### config.mk
export PLATFORM = asap7
export DESIGN_NAME = pipe_dff_bank_flat
export DESIGN_NICKNAME = d
export VERILOG_FILES = /design/src/rtl/pipe_dff_bank_pkg.sv /design/src/rtl/pipe_dff_bank_if.sv /design/src/rtl/pipe_dff_bank_stage.sv /design/src/rtl/pipe_dff_bank.sv /design/src/flat_wrapper.sv
export SDC_FILE = /design/constraint.sdc
export NUM_CORES = 1
export LEC_CHECK = 0
export BUFFER_PORTS_ARGS = -buffer_cell BUFx3_ASAP7_75t_R
export CELL_PAD_IN_SITES_DETAIL_PLACEMENT = 1
export CELL_PAD_IN_SITES_GLOBAL_PLACEMENT = 1
export CORE_ASPECT_RATIO = 1.75
export CORE_UTILIZATION = 45
export CORNER = TC
export CTS_BUF_LIST = BUFx4_ASAP7_75t_R BUFx8_ASAP7_75t_R BUFx16f_ASAP7_75t_R
export CTS_CLUSTER_SIZE = 12
export DETAILED_ROUTE_END_ITERATION = 10
export PLACE_DENSITY_LB_ADDON = 0.1
export REMOVE_ABC_BUFFERS = 1
export SLEW_MARGIN = 25
export SYNTH_ARGS = -nofsm -noshare
export SYNTH_HDL_FRONTEND = slang
export SYNTH_SLANG_ARGS = --single-unit
### constraint.sdc
# times in ps, capacitances in fF
create_clock -name clk_i -period 714 [get_ports clk_i]
set_input_delay 142.8 -clock clk_i [delete_from_list [all_inputs] [get_ports clk_i]]
set_output_delay 142.8 -clock clk_i [all_outputs]
set_load 5 [all_outputs]
### src/rtl/pipe_dff_bank_pkg.sv
// -----------------------------------------------------------------------------
// pipe_dff_bank_pkg
// Shared CNN datapath package. It holds the default lane geometry used by the
// conv/pool stages, the default retiming depth, and helpers that pack signed
// lanes into a flat bus or pull them back out.
// Lane c of a packed word lives at bits [c*DATA_WIDTH +: DATA_WIDTH].
// -----------------------------------------------------------------------------
package pipe_dff_bank_pkg;

   localparam int DEF_DATA_WIDTH = 8;
   localparam int DEF_CHANNELS   = 4;
   localparam int DEF_DEPTH      = 3;
   localparam int DEF_CNT_W      = $clog2(DEF_DEPTH + 1);

   typedef logic signed [DEF_DATA_WIDTH-1:0] lane_t;
   // A packed array with the index running [CH-1:0] puts lane 0 in the LSBs.
   // That matches the flat bus layout exactly.
   typedef lane_t [DEF_CHANNELS-1:0] lanes_t;

   function automatic logic [DEF_CHANNELS*DEF_DATA_WIDTH-1:0] pack_lanes(input lanes_t l);
      return l;
   endfunction

   function automatic lane_t get_lane(input logic [DEF_CHANNELS*DEF_DATA_WIDTH-1:0] word,
                                      input int c);
      return word[c*DEF_DATA_WIDTH +: DEF_DATA_WIDTH];
   endfunction

endpackage

### src/rtl/pipe_dff_bank_if.sv
// -----------------------------------------------------------------------------
// pipe_dff_bank_if
// Bus bundle for pipe_dff_bank: the upstream and downstream handshakes, the
// data buses and the occupancy count.
//
// Handshake: a word moves across a side on a rising clock edge exactly when
// that side's valid and ready are both high in the preceding cycle. Valid must
// not depend on ready. in_ready is combinational from out_ready, so a stalled
// bank frees its input in the same cycle the downstream starts accepting.
//
//   in_valid  / in_data   : upstream word (master -> bank)
//   in_ready              : bank can take a word this cycle (bank -> master)
//   out_valid / out_data  : word in the last stage (bank -> master)
//   out_ready             : downstream accepts (master -> bank)
//   occupancy             : number of valid stages (bank -> master)
// -----------------------------------------------------------------------------
interface pipe_dff_bank_if
   import pipe_dff_bank_pkg::*;
#(
   parameter int DATA_WIDTH = DEF_DATA_WIDTH,
   parameter int CHANNELS   = DEF_CHANNELS,
   parameter int CNT_W      = DEF_CNT_W
);
   logic                           in_valid;
   logic                           in_ready;
   logic [CHANNELS*DATA_WIDTH-1:0] in_data;
   logic                           out_valid;
   logic                           out_ready;
   logic [CHANNELS*DATA_WIDTH-1:0] out_data;
   logic [CNT_W-1:0]               occupancy;

   modport master (
      output in_valid, in_data, out_ready,
      input  in_ready, out_valid, out_data, occupancy
   );

   modport slave (
      input  in_valid, in_data, out_ready,
      output in_ready, out_valid, out_data, occupancy
   );
endinterface

### src/rtl/pipe_dff_bank_stage.sv
// -----------------------------------------------------------------------------
// pipe_dff_stage
// One retiming stage. It holds a valid bit and a data word, and produces its
// own ready term.
//   clk_i, rst_ni : clock, asynchronous active-low reset
//   en_i          : global enable; low freezes the stage
//   flush_i       : synchronous clear (only when en_i is high)
//   src_vld_i/_dat_i : upstream stage (or bank input)
//   down_rdy_i    : ready of the downstream stage (or out_ready)
//   vld_o, dat_o  : registered stage contents
//   rdy_o         : stage may load this cycle (empty or draining)
// -----------------------------------------------------------------------------
module pipe_dff_stage
   import pipe_dff_bank_pkg::*;
#(
   parameter int W = DEF_CHANNELS * DEF_DATA_WIDTH
) (
   input  logic         clk_i,
   input  logic         rst_ni,
   input  logic         en_i,
   input  logic         flush_i,
   input  logic         src_vld_i,
   input  logic [W-1:0] src_dat_i,
   input  logic         down_rdy_i,
   output logic         vld_o,
   output logic [W-1:0] dat_o,
   output logic         rdy_o
);
   logic         vld_q, vld_d;
   logic [W-1:0] dat_q, dat_d;

   // An empty stage always loads. This is what collapses bubbles while the
   // downstream is stalled.
   assign rdy_o = down_rdy_i | ~vld_q;

   always_comb begin
      vld_d = vld_q;
      dat_d = dat_q;
      if (en_i) begin
         if (flush_i) begin
            vld_d = 1'b0;
            dat_d = '0;
         end else if (rdy_o) begin
            vld_d = src_vld_i;
            // Data only follows a valid source; stale data is don't-care.
            if (src_vld_i) begin
               dat_d = src_dat_i;
            end
         end
      end
   end

   always_ff @(posedge clk_i or negedge rst_ni) begin
      if (!rst_ni) begin
         vld_q <= 1'b0;
         dat_q <= '0;
      end else begin
         vld_q <= vld_d;
         dat_q <= dat_d;
      end
   end

   assign vld_o = vld_q;
   assign dat_o = dat_q;
endmodule

### src/rtl/pipe_dff_bank.sv
// -----------------------------------------------------------------------------
// pipe_dff_bank
// DEPTH-stage retiming pipeline for CHANNELS signed lanes, with a valid/ready
// handshake. Each stage has its own valid bit, so back-pressure squeezes out
// bubbles instead of stalling the whole chain. Data passes through unmodified.
//   clk_i   : rising-edge clock
//   rst_ni  : asynchronous active-low reset
//   en_i    : global enable; low freezes all state and ignores flush
//   flush_i : synchronous clear of every stage and of the occupancy count
//   bus_if  : pipe_dff_bank_if.slave (handshakes, data, occupancy)
// -----------------------------------------------------------------------------
module pipe_dff_bank
   import pipe_dff_bank_pkg::*;
#(
   parameter int DATA_WIDTH = DEF_DATA_WIDTH,
   parameter int CHANNELS   = DEF_CHANNELS,
   parameter int DEPTH      = DEF_DEPTH,
   parameter int CNT_W      = $clog2(DEPTH + 1)
) (
   input  logic           clk_i,
   input  logic           rst_ni,
   input  logic           en_i,
   input  logic           flush_i,
   pipe_dff_bank_if.slave bus_if
);
   localparam int W = CHANNELS * DATA_WIDTH;

   logic             in_acc;
   logic             out_acc;
   logic [CNT_W-1:0] occ_q, occ_d;

   // Ready is a purely combinational chain from out_ready back to stage 0.
   // Each stage's signals live in their own generate scope.
   for (genvar i = 0; i < DEPTH; i++) begin : g_stage
      logic         vld;
      logic         rdy;
      logic         src_vld;
      logic         down_rdy;
      logic [W-1:0] dat;
      logic [W-1:0] src_dat;

      if (i == 0) begin : g_src_in
         assign src_vld = bus_if.in_valid;
         assign src_dat = bus_if.in_data;
      end else begin : g_src_prev
         assign src_vld = g_stage[i-1].vld;
         assign src_dat = g_stage[i-1].dat;
      end

      if (i == DEPTH - 1) begin : g_dn_out
         assign down_rdy = bus_if.out_ready;
      end else begin : g_dn_next
         assign down_rdy = g_stage[i+1].rdy;
      end

      pipe_dff_stage #(.W(W)) u_stage (
         .clk_i      (clk_i),
         .rst_ni     (rst_ni),
         .en_i       (en_i),
         .flush_i    (flush_i),
         .src_vld_i  (src_vld),
         .src_dat_i  (src_dat),
         .down_rdy_i (down_rdy),
         .vld_o      (vld),
         .dat_o      (dat),
         .rdy_o      (rdy)
      );
   end

   assign bus_if.in_ready  = en_i & ~flush_i & g_stage[0].rdy;
   assign bus_if.out_valid = en_i & g_stage[DEPTH-1].vld;
   assign bus_if.out_data  = g_stage[DEPTH-1].dat;

   // out_valid still shows during a flush, but flush wins. The word is not
   // counted as leaving.
   assign in_acc  = bus_if.in_valid & bus_if.in_ready;
   assign out_acc = bus_if.out_valid & bus_if.out_ready & ~flush_i;

   // Tracking accept events keeps the count equal to popcount(vld) without
   // an adder tree over the valid bits.
   always_comb begin
      occ_d = occ_q;
      if (en_i && flush_i) begin
         occ_d = '0;
      end else if (in_acc && !out_acc) begin
         occ_d = occ_q + CNT_W'(1);
      end else if (out_acc && !in_acc) begin
         occ_d = occ_q - CNT_W'(1);
      end
   end

   always_ff @(posedge clk_i or negedge rst_ni) begin
      if (!rst_ni) begin
         occ_q <= '0;
      end else begin
         occ_q <= occ_d;
      end
   end

   assign bus_if.occupancy = occ_q;
endmodule

### src/flat_wrapper.sv
// flat-port wrapper written by rule: the top's interface ports become plain ports
module pipe_dff_bank_flat import pipe_dff_bank_pkg::*;
#(
   parameter int DATA_WIDTH = DEF_DATA_WIDTH,
   parameter int CHANNELS   = DEF_CHANNELS,
   parameter int DEPTH      = DEF_DEPTH,
   parameter int CNT_W      = $clog2(DEPTH + 1)
)
  (clk_i, rst_ni, en_i, flush_i, bus_if_in_valid, bus_if_in_data, bus_if_out_ready, bus_if_in_ready, bus_if_out_valid, bus_if_out_data, bus_if_occupancy);
  pipe_dff_bank_if #(.DATA_WIDTH(DATA_WIDTH), .CHANNELS(CHANNELS), .CNT_W(CNT_W)) bus_if_i ();
  input  logic clk_i;
  input  logic rst_ni;
  input  logic en_i;
  input  logic flush_i;
  input wire logic [$bits(bus_if_i.in_valid)-1:0] bus_if_in_valid;
  input wire logic [$bits(bus_if_i.in_data)-1:0] bus_if_in_data;
  input wire logic [$bits(bus_if_i.out_ready)-1:0] bus_if_out_ready;
  output wire logic [$bits(bus_if_i.in_ready)-1:0] bus_if_in_ready;
  output wire logic [$bits(bus_if_i.out_valid)-1:0] bus_if_out_valid;
  output wire logic [$bits(bus_if_i.out_data)-1:0] bus_if_out_data;
  output wire logic [$bits(bus_if_i.occupancy)-1:0] bus_if_occupancy;
  assign bus_if_i.in_valid = bus_if_in_valid;
  assign bus_if_i.in_data = bus_if_in_data;
  assign bus_if_i.out_ready = bus_if_out_ready;
  assign bus_if_in_ready = bus_if_i.in_ready;
  assign bus_if_out_valid = bus_if_i.out_valid;
  assign bus_if_out_data = bus_if_i.out_data;
  assign bus_if_occupancy = bus_if_i.occupancy;
  pipe_dff_bank #(.DATA_WIDTH(DATA_WIDTH), .CHANNELS(CHANNELS), .DEPTH(DEPTH), .CNT_W(CNT_W)) u_core (.clk_i(clk_i), .rst_ni(rst_ni), .en_i(en_i), .flush_i(flush_i), .bus_if(bus_if_i));
endmodule
After elaboration in Yosys (flattened, before gate mapping) --
Index checks and enable logic that the tools add are counted. Widths: inputs -> output; s select.
Word-level totals: input bits 38, output and inout bits 36, bits in registers 101
Operators by class: reduce and logical (&&, ||, !) cells 18, multiplexer cells 18, add/sub/neg operators 2, bitwise gates (word level) 13
Operators by type and width (count):
- $mux 32 | 9
- $reduce_bool 2->1 | 6
- $reduce_and 3->1 | 3
- $and 1x1->1 | 6
- $mux 1 | 6
- $mux 2 | 3
- $reduce_and 2->1 | 3
- $not 1->1 | 4
- $logic_and 1x1->1 | 3
- $or 1x1->1 | 3
- $reduce_bool 3->1 | 1
- $add 2x1->2 const B | 1
- $logic_not 1->1 | 2
- $sub 2x1->2 const B | 1

Depth between registers and ports, before layout --
Gate-level depths: netlist (run 1).
depth in word-level cells 11, mapped depth 6

Cells and area by module --
From an unflattened synthesis (run 1), not the netlist that was laid out.
Second synthesis, totals: cells, all modules 372, area, all modules 62.840 um2
By module, submodules not included:
- pipe_dff_stage | area an instance 19.916 um2, cells an instance 116, seq. area each 12.510 um2, times used 3
- pipe_dff_bank | area an instance 3.091 um2, cells an instance 24, seq. area each 0.758 um2, times used 1

Least setup slack after synthesis (run 1) --
OpenSTA, ideal clock, no wires.
path type input to output, from input bus_if_out_ready, to output bus_if_in_ready, arrival time 246.5 ps, stages 3, data required time 571.2 ps, slack 324.7 ps, cell sequence OR4x2 -> AND3x1 -> BUFx3
On the way: longest elaborated chain between the ends 4
RTL lines:
- start: declaration | line flat_wrapper.sv:17 | input wire logic [$bits(bus_if_i.out_ready)-1:0] bus_if_out_ready;
- $or 1x1->1 (3 in series) | line pipe_dff_bank_stage.sv:34 | assign rdy_o = down_rdy_i | ~vld_q;
- $and 1x1->1 | line pipe_dff_bank.sv:70 | assign bus_if.in_ready = en_i & ~flush_i & g_stage[0].rdy;
- end: declaration | line flat_wrapper.sv:18 | output wire logic [$bits(bus_if_i.in_ready)-1:0] bus_if_in_ready;
No other way between the ends.

Worst setup path after layout (run 1) --
from register u_core.g_stage[1].u_stage.vld_q, to output bus_if_in_ready
On the way: longest elaborated chain between the ends 4
RTL lines:
- start: declaration | line pipe_dff_bank_stage.sv:29 | logic vld_q, vld_d;
- start signal: assignment | line pipe_dff_bank_stage.sv:58 | vld_q <= vld_d;
- $not 1->1 | line pipe_dff_bank_stage.sv:34
- $or 1x1->1 (2 in series) | line pipe_dff_bank_stage.sv:34
- $and 1x1->1 | line pipe_dff_bank.sv:70
No other way between the ends.

==> run summary, run 1 <==
Gates resized during post-CTS repair numbered 0. Timing analysis after detailed placement gives a worst setup slack of 209 ps. The static power due to leakage is 45.4 nW. Max capacitance violation total: 0. Dividing the detail-routed wire length by the instance count gives 1.89 µm. The logs give 901 for the filler cell count and 571 ps for the required time at the worst-slack endpoint.

The run gives 0 as the number of failing hold endpoints at the final stage. At the end of the flow the core is filled with cells to 56.6%. The power density over the cells was 3260 nW/µm²; the maximum fanout along the worst path was 32. The core outline area came out at 132 µm².

The initial core utilization is 46.2%, and the fraction of the mapped netlist area in adder cells is 0%. The parity-gate share of the synthesized area counting xor and xnor cells works out to 0%. Derived from the worst setup path, the maximum achievable clock frequency is 1980 MHz. The final wirelength is 1.16 mm.

The run gives 68 ps as the clock latency reported for the late side of the worst-skew pair. Subtracting the final worst setup slack from the clock period gives 504 ps. The routed layout has 3815 vias. The die height was 17.4 µm; the number of vias per cell was 6.24. The multi-input gate area in the final layout was 16.8 µm²; the share of final-layout standard cells stronger than drive strength 1 was 21.2%. The die boundary width is 10.8 µm.

Critical path capture point type: an output pin. Including well taps, the total number of placed cells is 593. The max-slew violation count was 0; the number of instances in the synthesized netlist was 330. The number of cell rows was 56. The critical path in this run is classified as reg2out. The number of remaining DRC errors was 0. For this run, the post-layout net count is 532. Pin placement for this block handled 74 I/O pins.

The final clock period utilization by the worst path is 70.7%, and the count of H-tree levels built during CTS is 3. After clock tree synthesis, the clock-pin slew on the worst setup and hold paths is 30 ps. The first global-routing pass estimated 1.87 mm of wire.

After synthesis, the netlist uses 28 different library cells. In this run the remaining antenna-violating nets after routing total 0. The worst hold path belongs to the class reg2reg. The tools report the peak supply drop as 1110 µV. Clock tree synthesis selected as its root buffer the cell BUFx4.

Buffers placed on the I/O ports in this run total 73. Type of element launching the critical path: a flip-flop. The simple-gate portion of the synthesized area is 3.51%, and the post-synthesis to final-layout area growth is 22.4%. In the final routing, the length of wire on M2 measures 373 µm. The routability congestion estimate is 0.519. A synthesized cell averages 0.185 µm².

The detailed-routed wire length on M3 is 647 µm, and the count of final setup violators is 0. The first-iteration detailed-routing DRC count is 113, and the number of flip-flops and latches in the synthesized netlist is 101. The sum of M4 wire segment lengths after detailed routing is 82 µm, and the overall die area is 188 µm². The combinational family with the most area after synthesis is compound AO/OA/AOI/OAI gates.

Entering global routing, the biggest net connects 75 pins. The run finished with clean final reports. The number of global-route vias before repair came out at 3845. Routed signal wires occupy layers up through M5.

On the final layout, the worst clock skew is 5.40 ps. TritonCTS created 9 clock buffers. Setup repair after global routing left no endpoint under its margin. TritonCTS built the clock tree. The count of antenna diodes in the layout is 0, and the fraction of post-synthesis cell area in the top cell type by area is 62.6%. The clock passes through at most 2 buffers.

The worst path meets setup with 210 ps of slack. The logs give 0 for the number of buffers added for setup after CTS and 761 µm for the sum of net half-perimeters after detailed placement. Of all cell types, the one taking the most synthesized area is DFFASRHQNx1. In the final layout, flip-flops and latches occupy 38.3 µm². The count of synthesis-stage warnings from yosys is 1.

The logs give 62.6% for the register area share after synthesis and 611 for the post-route non-filler standard cell count. Measured against its own limit, the worst slew margin works out to 29.1%. The synthesized netlist devotes 23.9% of its cell area to compound gates. The summed negative setup slack over all endpoints came out at 0 ps. Data arrives at the worst endpoint at 362 ps. Leaving out fill and tap cells, the most frequent cells in the layout are DFFASRHQNx1, TIEHIx1, BUFx3. The tools report the post-synthesis cell area as 61.1 µm².

The logs give 0 for the aggregate global routing overflow and 7.97% for the global router's overall resource usage. The first detailed-routing pass ran for 2 iterations. By area the synthesized netlist is led by DFFASRHQNx1, OAI22x1, AO32x1. Clock tree synthesis found a total of 101 sinks. After clock tree synthesis, the flow added hold-fix buffers numbering 0. The transition time at the pin with the least slew margin is 227 ps.
-- report_power, final --
part	switching (mW)	internal, mW	leakage [nW]	total [mW]
Sequential	0.00680	0.109	14.7	0.115
Combinational	0.0244	0.0135	28.7	0.0379
Clock	0.0584	0.0322	2.00	0.0906
Total	0.0896	0.154	45.4	0.244
-- worst paths after layout --
path	startpoint	end	depth (start not counted)	slack, ps
worst max-delay path	u_core.g_stage[1].u_stage.vld_o	bus_if_in_ready	3	210
worst min-delay path	u_core.g_stage[0].u_stage.dat_o[28]	u_core.g_stage[1].u_stage.dat_o[28]	1	52
worst max register to register	u_core.g_stage[2].u_stage.vld_o	u_core.g_stage[1].u_stage.dat_o[23]	4	377
worst min register to register	u_core.g_stage[0].u_stage.dat_o[28]	u_core.g_stage[1].u_stage.dat_o[28]	1	52
max in group asynchronous	rst_ni	u_core.g_stage[2].u_stage.dat_o[2]	4	491
min in group asynchronous	rst_ni	u_core.g_stage[0].u_stage.dat_o[9]	1	65
-- flip-flops by register name, summed over array words and instances, names as in the netlist --
name / cells
u_core.bus_if.occupancy: 2
u_core.g_stage.u_stage.dat_o: 96
u_core.g_stage.u_stage.vld_o: 3
-- final cells by class --
cell class | count | area share, %
Sequential cell | 101 | 51.2
Multi-Input combinational cell | 132 | 22.4
Timing Repair Buffer | 79 | 9.86
Tie cell | 101 | 5.90
Tap cell | 112 | 4.36
Inverter | 70 | 4.09
Clock buffer | 10 | 1.46
Clock inverter | 6 | 0.760
-- critical path: stages, from the launching register on --
cell         delay, ps
DFFASRHQNx1         90
OR4x2               58
AND3x1              86
BUFx3               55
-- metrics by stage --
stage | cell area (µm²) | power [mW] | hold slack (ps)
after floorplan | 62.5 | 0.141 | 55.5
after global placement | 72.5 | 0.155 | 56.5
after detailed placement | 72.5 | 0.156 | 56.9
after CTS | 74.2 | 0.244 | 51.8
after global routing | 74.8 | 0.253 | 52.7
final | 74.8 | 0.244 | 52.1
-- kinds of logic after synthesis --
group	after synthesis
buffers and inverters	96
DFF	101
AOI/OAI and AO/OA	110
other	1
and+or+nand+nor	22
-- cells in the mapped netlist (all sizes together) --
library cell / instances
AND2: 3
AND3: 1
AND4: 2
AO21: 4
AO221: 1
AO32: 31
AOI21: 3
BUF: 26
DFFASRHQN: 101
INV: 70
NAND2: 5
NOR2: 3
NOR3: 1
OA21: 3
OA211: 1
OAI21: 1
OAI22: 66
OR2: 1
OR3: 4
OR4: 2
TIEHI: 1
-- metal layers --
layer	vias to the layer above	track usage (%)
M7	-	0
M6	0	0
M5	0	3.22
M4	55	2.37
M3	184	18.0
M2	2198	15.0
M1	1378	-
Power figures use the tool's default switching activity.
==> run 2: changes to the inputs <==
==> constraint.sdc (replaced) <==
# times in ps, capacitances in fF
create_clock -name clk_i -period 520 [get_ports clk_i]
set_input_delay 104 -clock clk_i [delete_from_list [all_inputs] [get_ports clk_i]]
set_output_delay 104 -clock clk_i [all_outputs]
set_load 5 [all_outputs]
==> run 2 against run 1 <==
  * Core utilization shrank 0.088 points
  * Combinational power grew 39%
  * Critical path depth is the same
  * Cell count shrank 0.16%
  * Flip-flop and latch count is the same
  * Register-to-register slack lost 190 ps
  * Count of clock-buffer cells in the layout is the same
  * Cell area shrank 0.16%
  * Critical endpoint unchanged
  * Largest cell class unchanged
==> run summary, run 2 (same netlist as run 1, synthesis figures left out) <==
Setup total negative slack on the finished layout was measured at 0 ps. The die is 17.4 µm tall. Headroom to the max-slew limit: 30.7%.

The critical path capture point type was an output pin. The first global-routing pass estimated 1.90 mm of wire. The final wirelength is 1.18 mm, and the pin count of the biggest net entering global routing is 71.

The post-route non-filler standard cell count was 610. The quantity of hold-fixing buffers added after cts was 0. The setup clock skew after layout is 5.12 ps, and the transition time at the pin with the least slew margin is 222 ps.

After the first detailed-routing iteration, the DRC count stood at 190. The final route contains 3819 vias. The highest attainable clock frequency is 2710 MHz, and the die boundary width is 10.8 µm. The H-tree was split into 3 levels. The max capacitance violation total is 0.

Subtracting the final worst setup slack from the clock period gives 368 ps. Across the VDD grid, the largest voltage drop is 1230 µV. The number of gates resized after CTS was 0.

The type of element launching the critical path is a flip-flop. The routed length per placed instance works out to 1.94 µm. After filler insertion, the fill cell instance count of the layout stands at 878. The required time at the worst-slack endpoint was 416 ps. Tracing the worst setup path back leads to its startpoint at u_core.g_stage[1].u_stage.vld_o. The final clock period utilization by the worst path was 70.9%; the clock-pin slew on the worst setup and hold paths was 28 ps. The number of remaining DRC errors is 0. The flow ran to the end, and the final reports show no timing, DRC or antenna violations. Setup violations remaining at the end of the flow were counted as 0. The tools report the initial core utilization as 46.2%. Once detail routing completed, the nets flagged for antenna violations numbered 0. Counting tap cells, the placed design contains a total of 594 instances. The number of vias per cell came out at 6.26. In the final layout, the share of cells above drive strength 1 is 21.1%. In this run the power density over the cells is 4350 nW/µm². Setup repair after global routing left no endpoint under its margin.

The root cell of the clock tree is BUFx4. In this run the tool buffered the top-level ports with 73 buffer cells. The floorplan step defined a core boundary enclosing 132 µm².

The flip-flop count of the largest register after layout is 96, and the number of cell rows is 56. For this run, the total global-route usage over all layers was measured as 8.10%. For this design the top-level I/O count stands at 74. The logs give 188 µm² for the overall die area and 0 for the max-slew violation count. Routability-driven placement finished with a final weighted congestion of 0.529. The number of failing hold endpoints at the final stage is 0, and the sum of net half-perimeters after detailed placement is 785 µm. The pre-antenna-repair detailed-routing pass consisted of 3 iterations. Summed over all cells, the static leakage comes to 45.2 nW.

The kind of path behind the tightest hold check was in2async. The endpoint arrival time on the critical path was 264 ps; the number of buffers on the longest clock path was 2. The aggregate global routing overflow is 0, and the maximum fanout along the worst path is 7.

By startpoint and endpoint, the worst setup path is classified as reg2out. For this design, the sink count on the clock tree is 101. The top cell types in the final layout, fill and taps aside, are DFFASRHQNx1, TIEHIx1, BUFx3. The number of global-route vias before repair was 3866. Clock latency on the worst-skew pair, taken at its later pin, is 66 ps. The tools report the origin of the critical flop-to-flop path as u_core.g_stage[2].u_stage.vld_o. In the final design database the tool counted 533 nets.

TritonCTS built the clock tree. Count of antenna diodes in the layout: 0. The number of setup buffers added after CTS is 0.

The post-synthesis to final-layout area growth came out at 22.2%. The number of buffers inserted during clock tree synthesis was 9.
==> run 2: layout make-up <==
| type | count | area, µm² | share of cell area (%) |
|---|---|---|---|
| Clock buffer | 10 | 1.09 | 1.46 |
| Clock inverter | 4 | 0.306 | 0.410 |
| Inverter | 70 | 3.06 | 4.10 |
| Multi-Input combinational cell | 132 | 16.8 | 22.4 |
| Sequential cell | 101 | 38.3 | 51.2 |
| Tap cell | 112 | 3.27 | 4.37 |
| Tie cell | 101 | 4.42 | 5.91 |
| Timing Repair Buffer | 80 | 7.52 | 10.1 |
==> run 2: layer usage <==
layer	share of wire, %	wire length, µm	vias to the layer above	GRT usage (%)
M7	0	0	-	0
M6	0	0	0	0
M5	3.6	43	0	2.72
M4	6.9	82	46	2.72
M3	56	667	174	17.9
M2	33	389	2221	16.0
M1	-	-	1378	-
==> run 2: through the flow <==
stage / hold slack [ps] / setup slack, ps / instance area, µm² / power (mW) / util, %
6_report: 26.7 / 152 / 74.7 / 0.325 / 56.5
5_1_grt: 22.7 / 142 / 74.7 / 0.337 / 56.5
4_1_cts: 53.3 / 149 / 74.1 / 0.326 / 56.0
3_5_place_dp: 57.1 / 149 / 72.7 / 0.214 / 54.9
3_3_place_gp: 56.5 / 153 / 72.7 / 0.214 / 54.9
2_1_floorplan: 55.5 / 172 / 62.5 / 0.194 / -
==> run 2: worst paths after layout <==
path | end | slack [ps] | cells past startpoint
setup reg to reg | u_core.g_stage[1].u_stage.dat_o[16] | 182 | 4
hold reg to reg | u_core.g_stage[1].u_stage.dat_o[19] | 54 | 1
max in group asynchronous | u_core.g_stage[0].u_stage.dat_o[0] | 363 | 4
min in group clk_i | u_core.g_stage[1].u_stage.dat_o[19] | 54 | 1
hold / removal | u_core.g_stage[0].u_stage.dat_o[9] | 27 | 1
setup / recovery | bus_if_in_ready | 152 | 3
==> run 2: worst max-delay path, cell delays in order, from the launching register on <==
cell         delay (ps)
DFFASRHQNx1          90
OR4x2                58
AND3x1               25
BUFx3                26
==> run 2: report_power, final <==
group	total, mW	switching, mW	leakage, nW	internal [mW]
Combinational	0.0526	0.0338	28.9	0.0187
Sequential	0.159	0.00940	14.7	0.149
Clock	0.114	0.0729	1.65	0.0410
==> run 3: changes to the inputs <==
==> constraint.sdc (replaced) <==
# times in ps, capacitances in fF
create_clock -name clk_i -period 367 [get_ports clk_i]
set_input_delay 73.4 -clock clk_i [delete_from_list [all_inputs] [get_ports clk_i]]
set_output_delay 73.4 -clock clk_i [all_outputs]
set_load 5 [all_outputs]
==> run 3 against run 2 <==
  * Die area did not move
  * Cell area increased by 0.45%
  * Sequential power up 42%
  * Critical path depth stayed put
  * First-iteration DRC count fell by 55%
  * Core utilization grew 0.25 points
  * Hold slack worse by 19 ps
  * Non-clock buffer count rose by 4
  * Cell count is 0.98% higher
  * Critical endpoint unchanged
  * Highest routed layer unchanged
==> run summary, run 3 (same netlist as run 1, synthesis figures left out) <==
The flow ran to the end, and the final reports show no timing, DRC or antenna violations. Aggregate global routing overflow: 0. Summed over all layers, the routed wires come to 1.23 mm.

The sink count of the clock tree is 101. The clock-pin slew on the worst setup and hold paths is 31 ps. The H-tree generated during clock tree synthesis spans 3 levels. The library cells used most frequently in the layout, excluding fill and tap cells, are DFFASRHQNx1, TIEHIx1, BUFx3.

The layout has 898 filler cells. The count of buffers from port buffering was 73; the count of final setup violators was 0. The first detailed-routing pass ran for 2 iterations. The register with the most flip-flops in the layout has 96 of them. The combined buffer and inverter count along the critical path came out at 1. Global routing used 8.49% of the available tracks. Data on the critical path is required at its endpoint by 294 ps. The run gives 3902 as the number of global-route vias before repair.

The worst setup path is launched from a flip-flop. The quantity of hold-fixing buffers added after cts was 0. The critical path is of the reg2out type. STA classifies the critical path endpoint as an output pin. At the pin with the least slew margin, the transition time is 111 ps. The number of buffers added for setup after CTS is 0, and the number of vias per cell is 6.30.

The die boundary width was 10.8 µm. The final clock period utilization by the worst path was 92.8%; the via count of the routed design was 3878. The logs give 75.1 µm² for the final instance area and 0 for the count of antenna diodes in the layout.

The area growth from synthesis to layout is 22.7%. The tools report the summed negative setup slack over all endpoints as 0 ps. Based on the critical path, the design can be clocked at up to 2940 MHz. The first global-routing pass estimated 1.96 mm of wire. The tightest min-delay check is of the in2async type.

The critical path crosses 3 cells after its start point. For this design the top-level I/O count stands at 74. The floorplan has 56 rows.

The headroom to the max-slew limit is 65.3%, and the cell area reported after detailed placement is 73.4 µm². The share of final-layout standard cells stronger than drive strength 1 came out at 22.0%. The pin count of the biggest net entering global routing was 48. The net count of the finished layout is 537. Across the run, the number of max-cap violations was 0.

The initial core utilization was 46.2%. The longest clock path from root to sink contains 2 buffers. After detailed routing, the average wire length per cell comes to 1.99 µm.

The maximum fanout along the worst path is 7, and the static power due to leakage is 45.9 nW. Max-slew violation count: 0. The run gives 66 ps as the clock latency reported for the late side of the worst-skew pair. Wire segments on M4 add up to 101 µm in the final route. Maximum single-stage delay on the critical path: 90 ps. The die covers 188 µm².

The run gives 0.519 as the routability congestion estimate. The sum of net half-perimeters after detailed placement is 874 µm. Number of failing hold endpoints at the final stage: 0. The tools report the number of buffers inserted during clock tree synthesis as 9.

The core outline area came out at 132 µm². IR analysis of the VDD net gives a maximum drop of 1630 µV. Setup repair after global routing left no endpoint under its margin.

After detailed routing, the wire length on M2 is 382 µm. After detailed routing, the number of remaining DRC violations is 0. The power density over the cells was 6310 nW/µm². For this block, the initial DRC count from the detailed router was 85. Time the final worst path needs with I/O delays and setup: 341 ps.

The kind of cell with the highest combined delay on the critical path was flip-flops. The die height came out at 17.4 µm. The run gives 689 µm as the detailed-routed wire length on M3. The root buffer cell chosen for the clock tree is BUFx4. The number of cells on the worst reg-to-reg path works out to 4.

TritonCTS built the clock tree. After layout, the design draws a total of 0.474 mW. Once detail routing completed, the nets flagged for antenna violations numbered 0. Walking the worst path, the cells encountered are OR4x2 > AND3x1 > BUFx3. The setup clock skew after layout is 5.03 ps. The endpoint arrival time on the critical path is 267 ps. In this run, post-CTS repair resized a total of 0 instances. The cell with the largest stage delay on the worst path was DFFASRHQNx1.
## run 3: worst reg2reg max path, delay by kind of cell, from the launching register on
family | cells | stage delay (ps)
and+or+nand+nor | 2 | 114
DFF | 1 | 90
AOI/OAI and AO/OA | 2 | 80
## run 3: per-stage QoR
step	hold slack, ps	setup slack (ps)	cells	util (%)
floorplan	52.2	41.0	404	-
global placement	56.4	58.3	600	55.5
global route	5.80	17.9	616	56.7
finish	7.64	26.5	616	56.7
CTS	9.75	25.5	616	56.7
detailed placement	57.1	56.2	600	55.5
## run 3: path summary, 6_finish.rpt
check | endpoint | start | slack (ps)
max | bus_if_in_ready | u_core.g_stage[1].u_stage.vld_o | 26
max in group asynchronous | u_core.g_stage[2].u_stage.dat_o[21] | rst_ni | 257
min reg2reg | u_core.g_stage[1].u_stage.dat_o[10] | u_core.g_stage[0].u_stage.dat_o[10] | 51
min in group clk_i | u_core.g_stage[0].u_stage.dat_o[22] | bus_if_in_data[22] | 23
max reg2reg | u_core.g_stage[0].u_stage.dat_o[17] | u_core.g_stage[1].u_stage.vld_o | 64
min | u_core.g_stage[0].u_stage.dat_o[9] | rst_ni | 8
## run 3: power breakdown
part | switching, mW | total, mW | internal (mW)
clock | 0.109 | 0.174 | 0.0649
combinational | 0.0484 | 0.0750 | 0.0266
sequential | 0.0137 | 0.225 | 0.211
## run 3: cell type report
class / instances / area (µm²) / share of cell area (%)
Clock buffer: 11 / 1.20 / 1.59
Clock inverter: 5 / 0.423 / 0.563
Multi-Input combinational cell: 132 / 16.8 / 22.3
Sequential cell: 101 / 38.3 / 51.0
Inverter: 70 / 3.06 / 4.08
Tap cell: 112 / 3.27 / 4.35
Timing Repair Buffer: 84 / 7.64 / 10.2
Tie cell: 101 / 4.42 / 5.89
## run 3: routing by layer
metal	vias up	global-route usage (%)	share of wire, %
M4	59	2.41	8.2
M3	216	18.6	56
M1	1388	-	-
M7	-	0	0
M5	0	3.48	4.4
M6	0	0	0
M2	2215	16.8	31
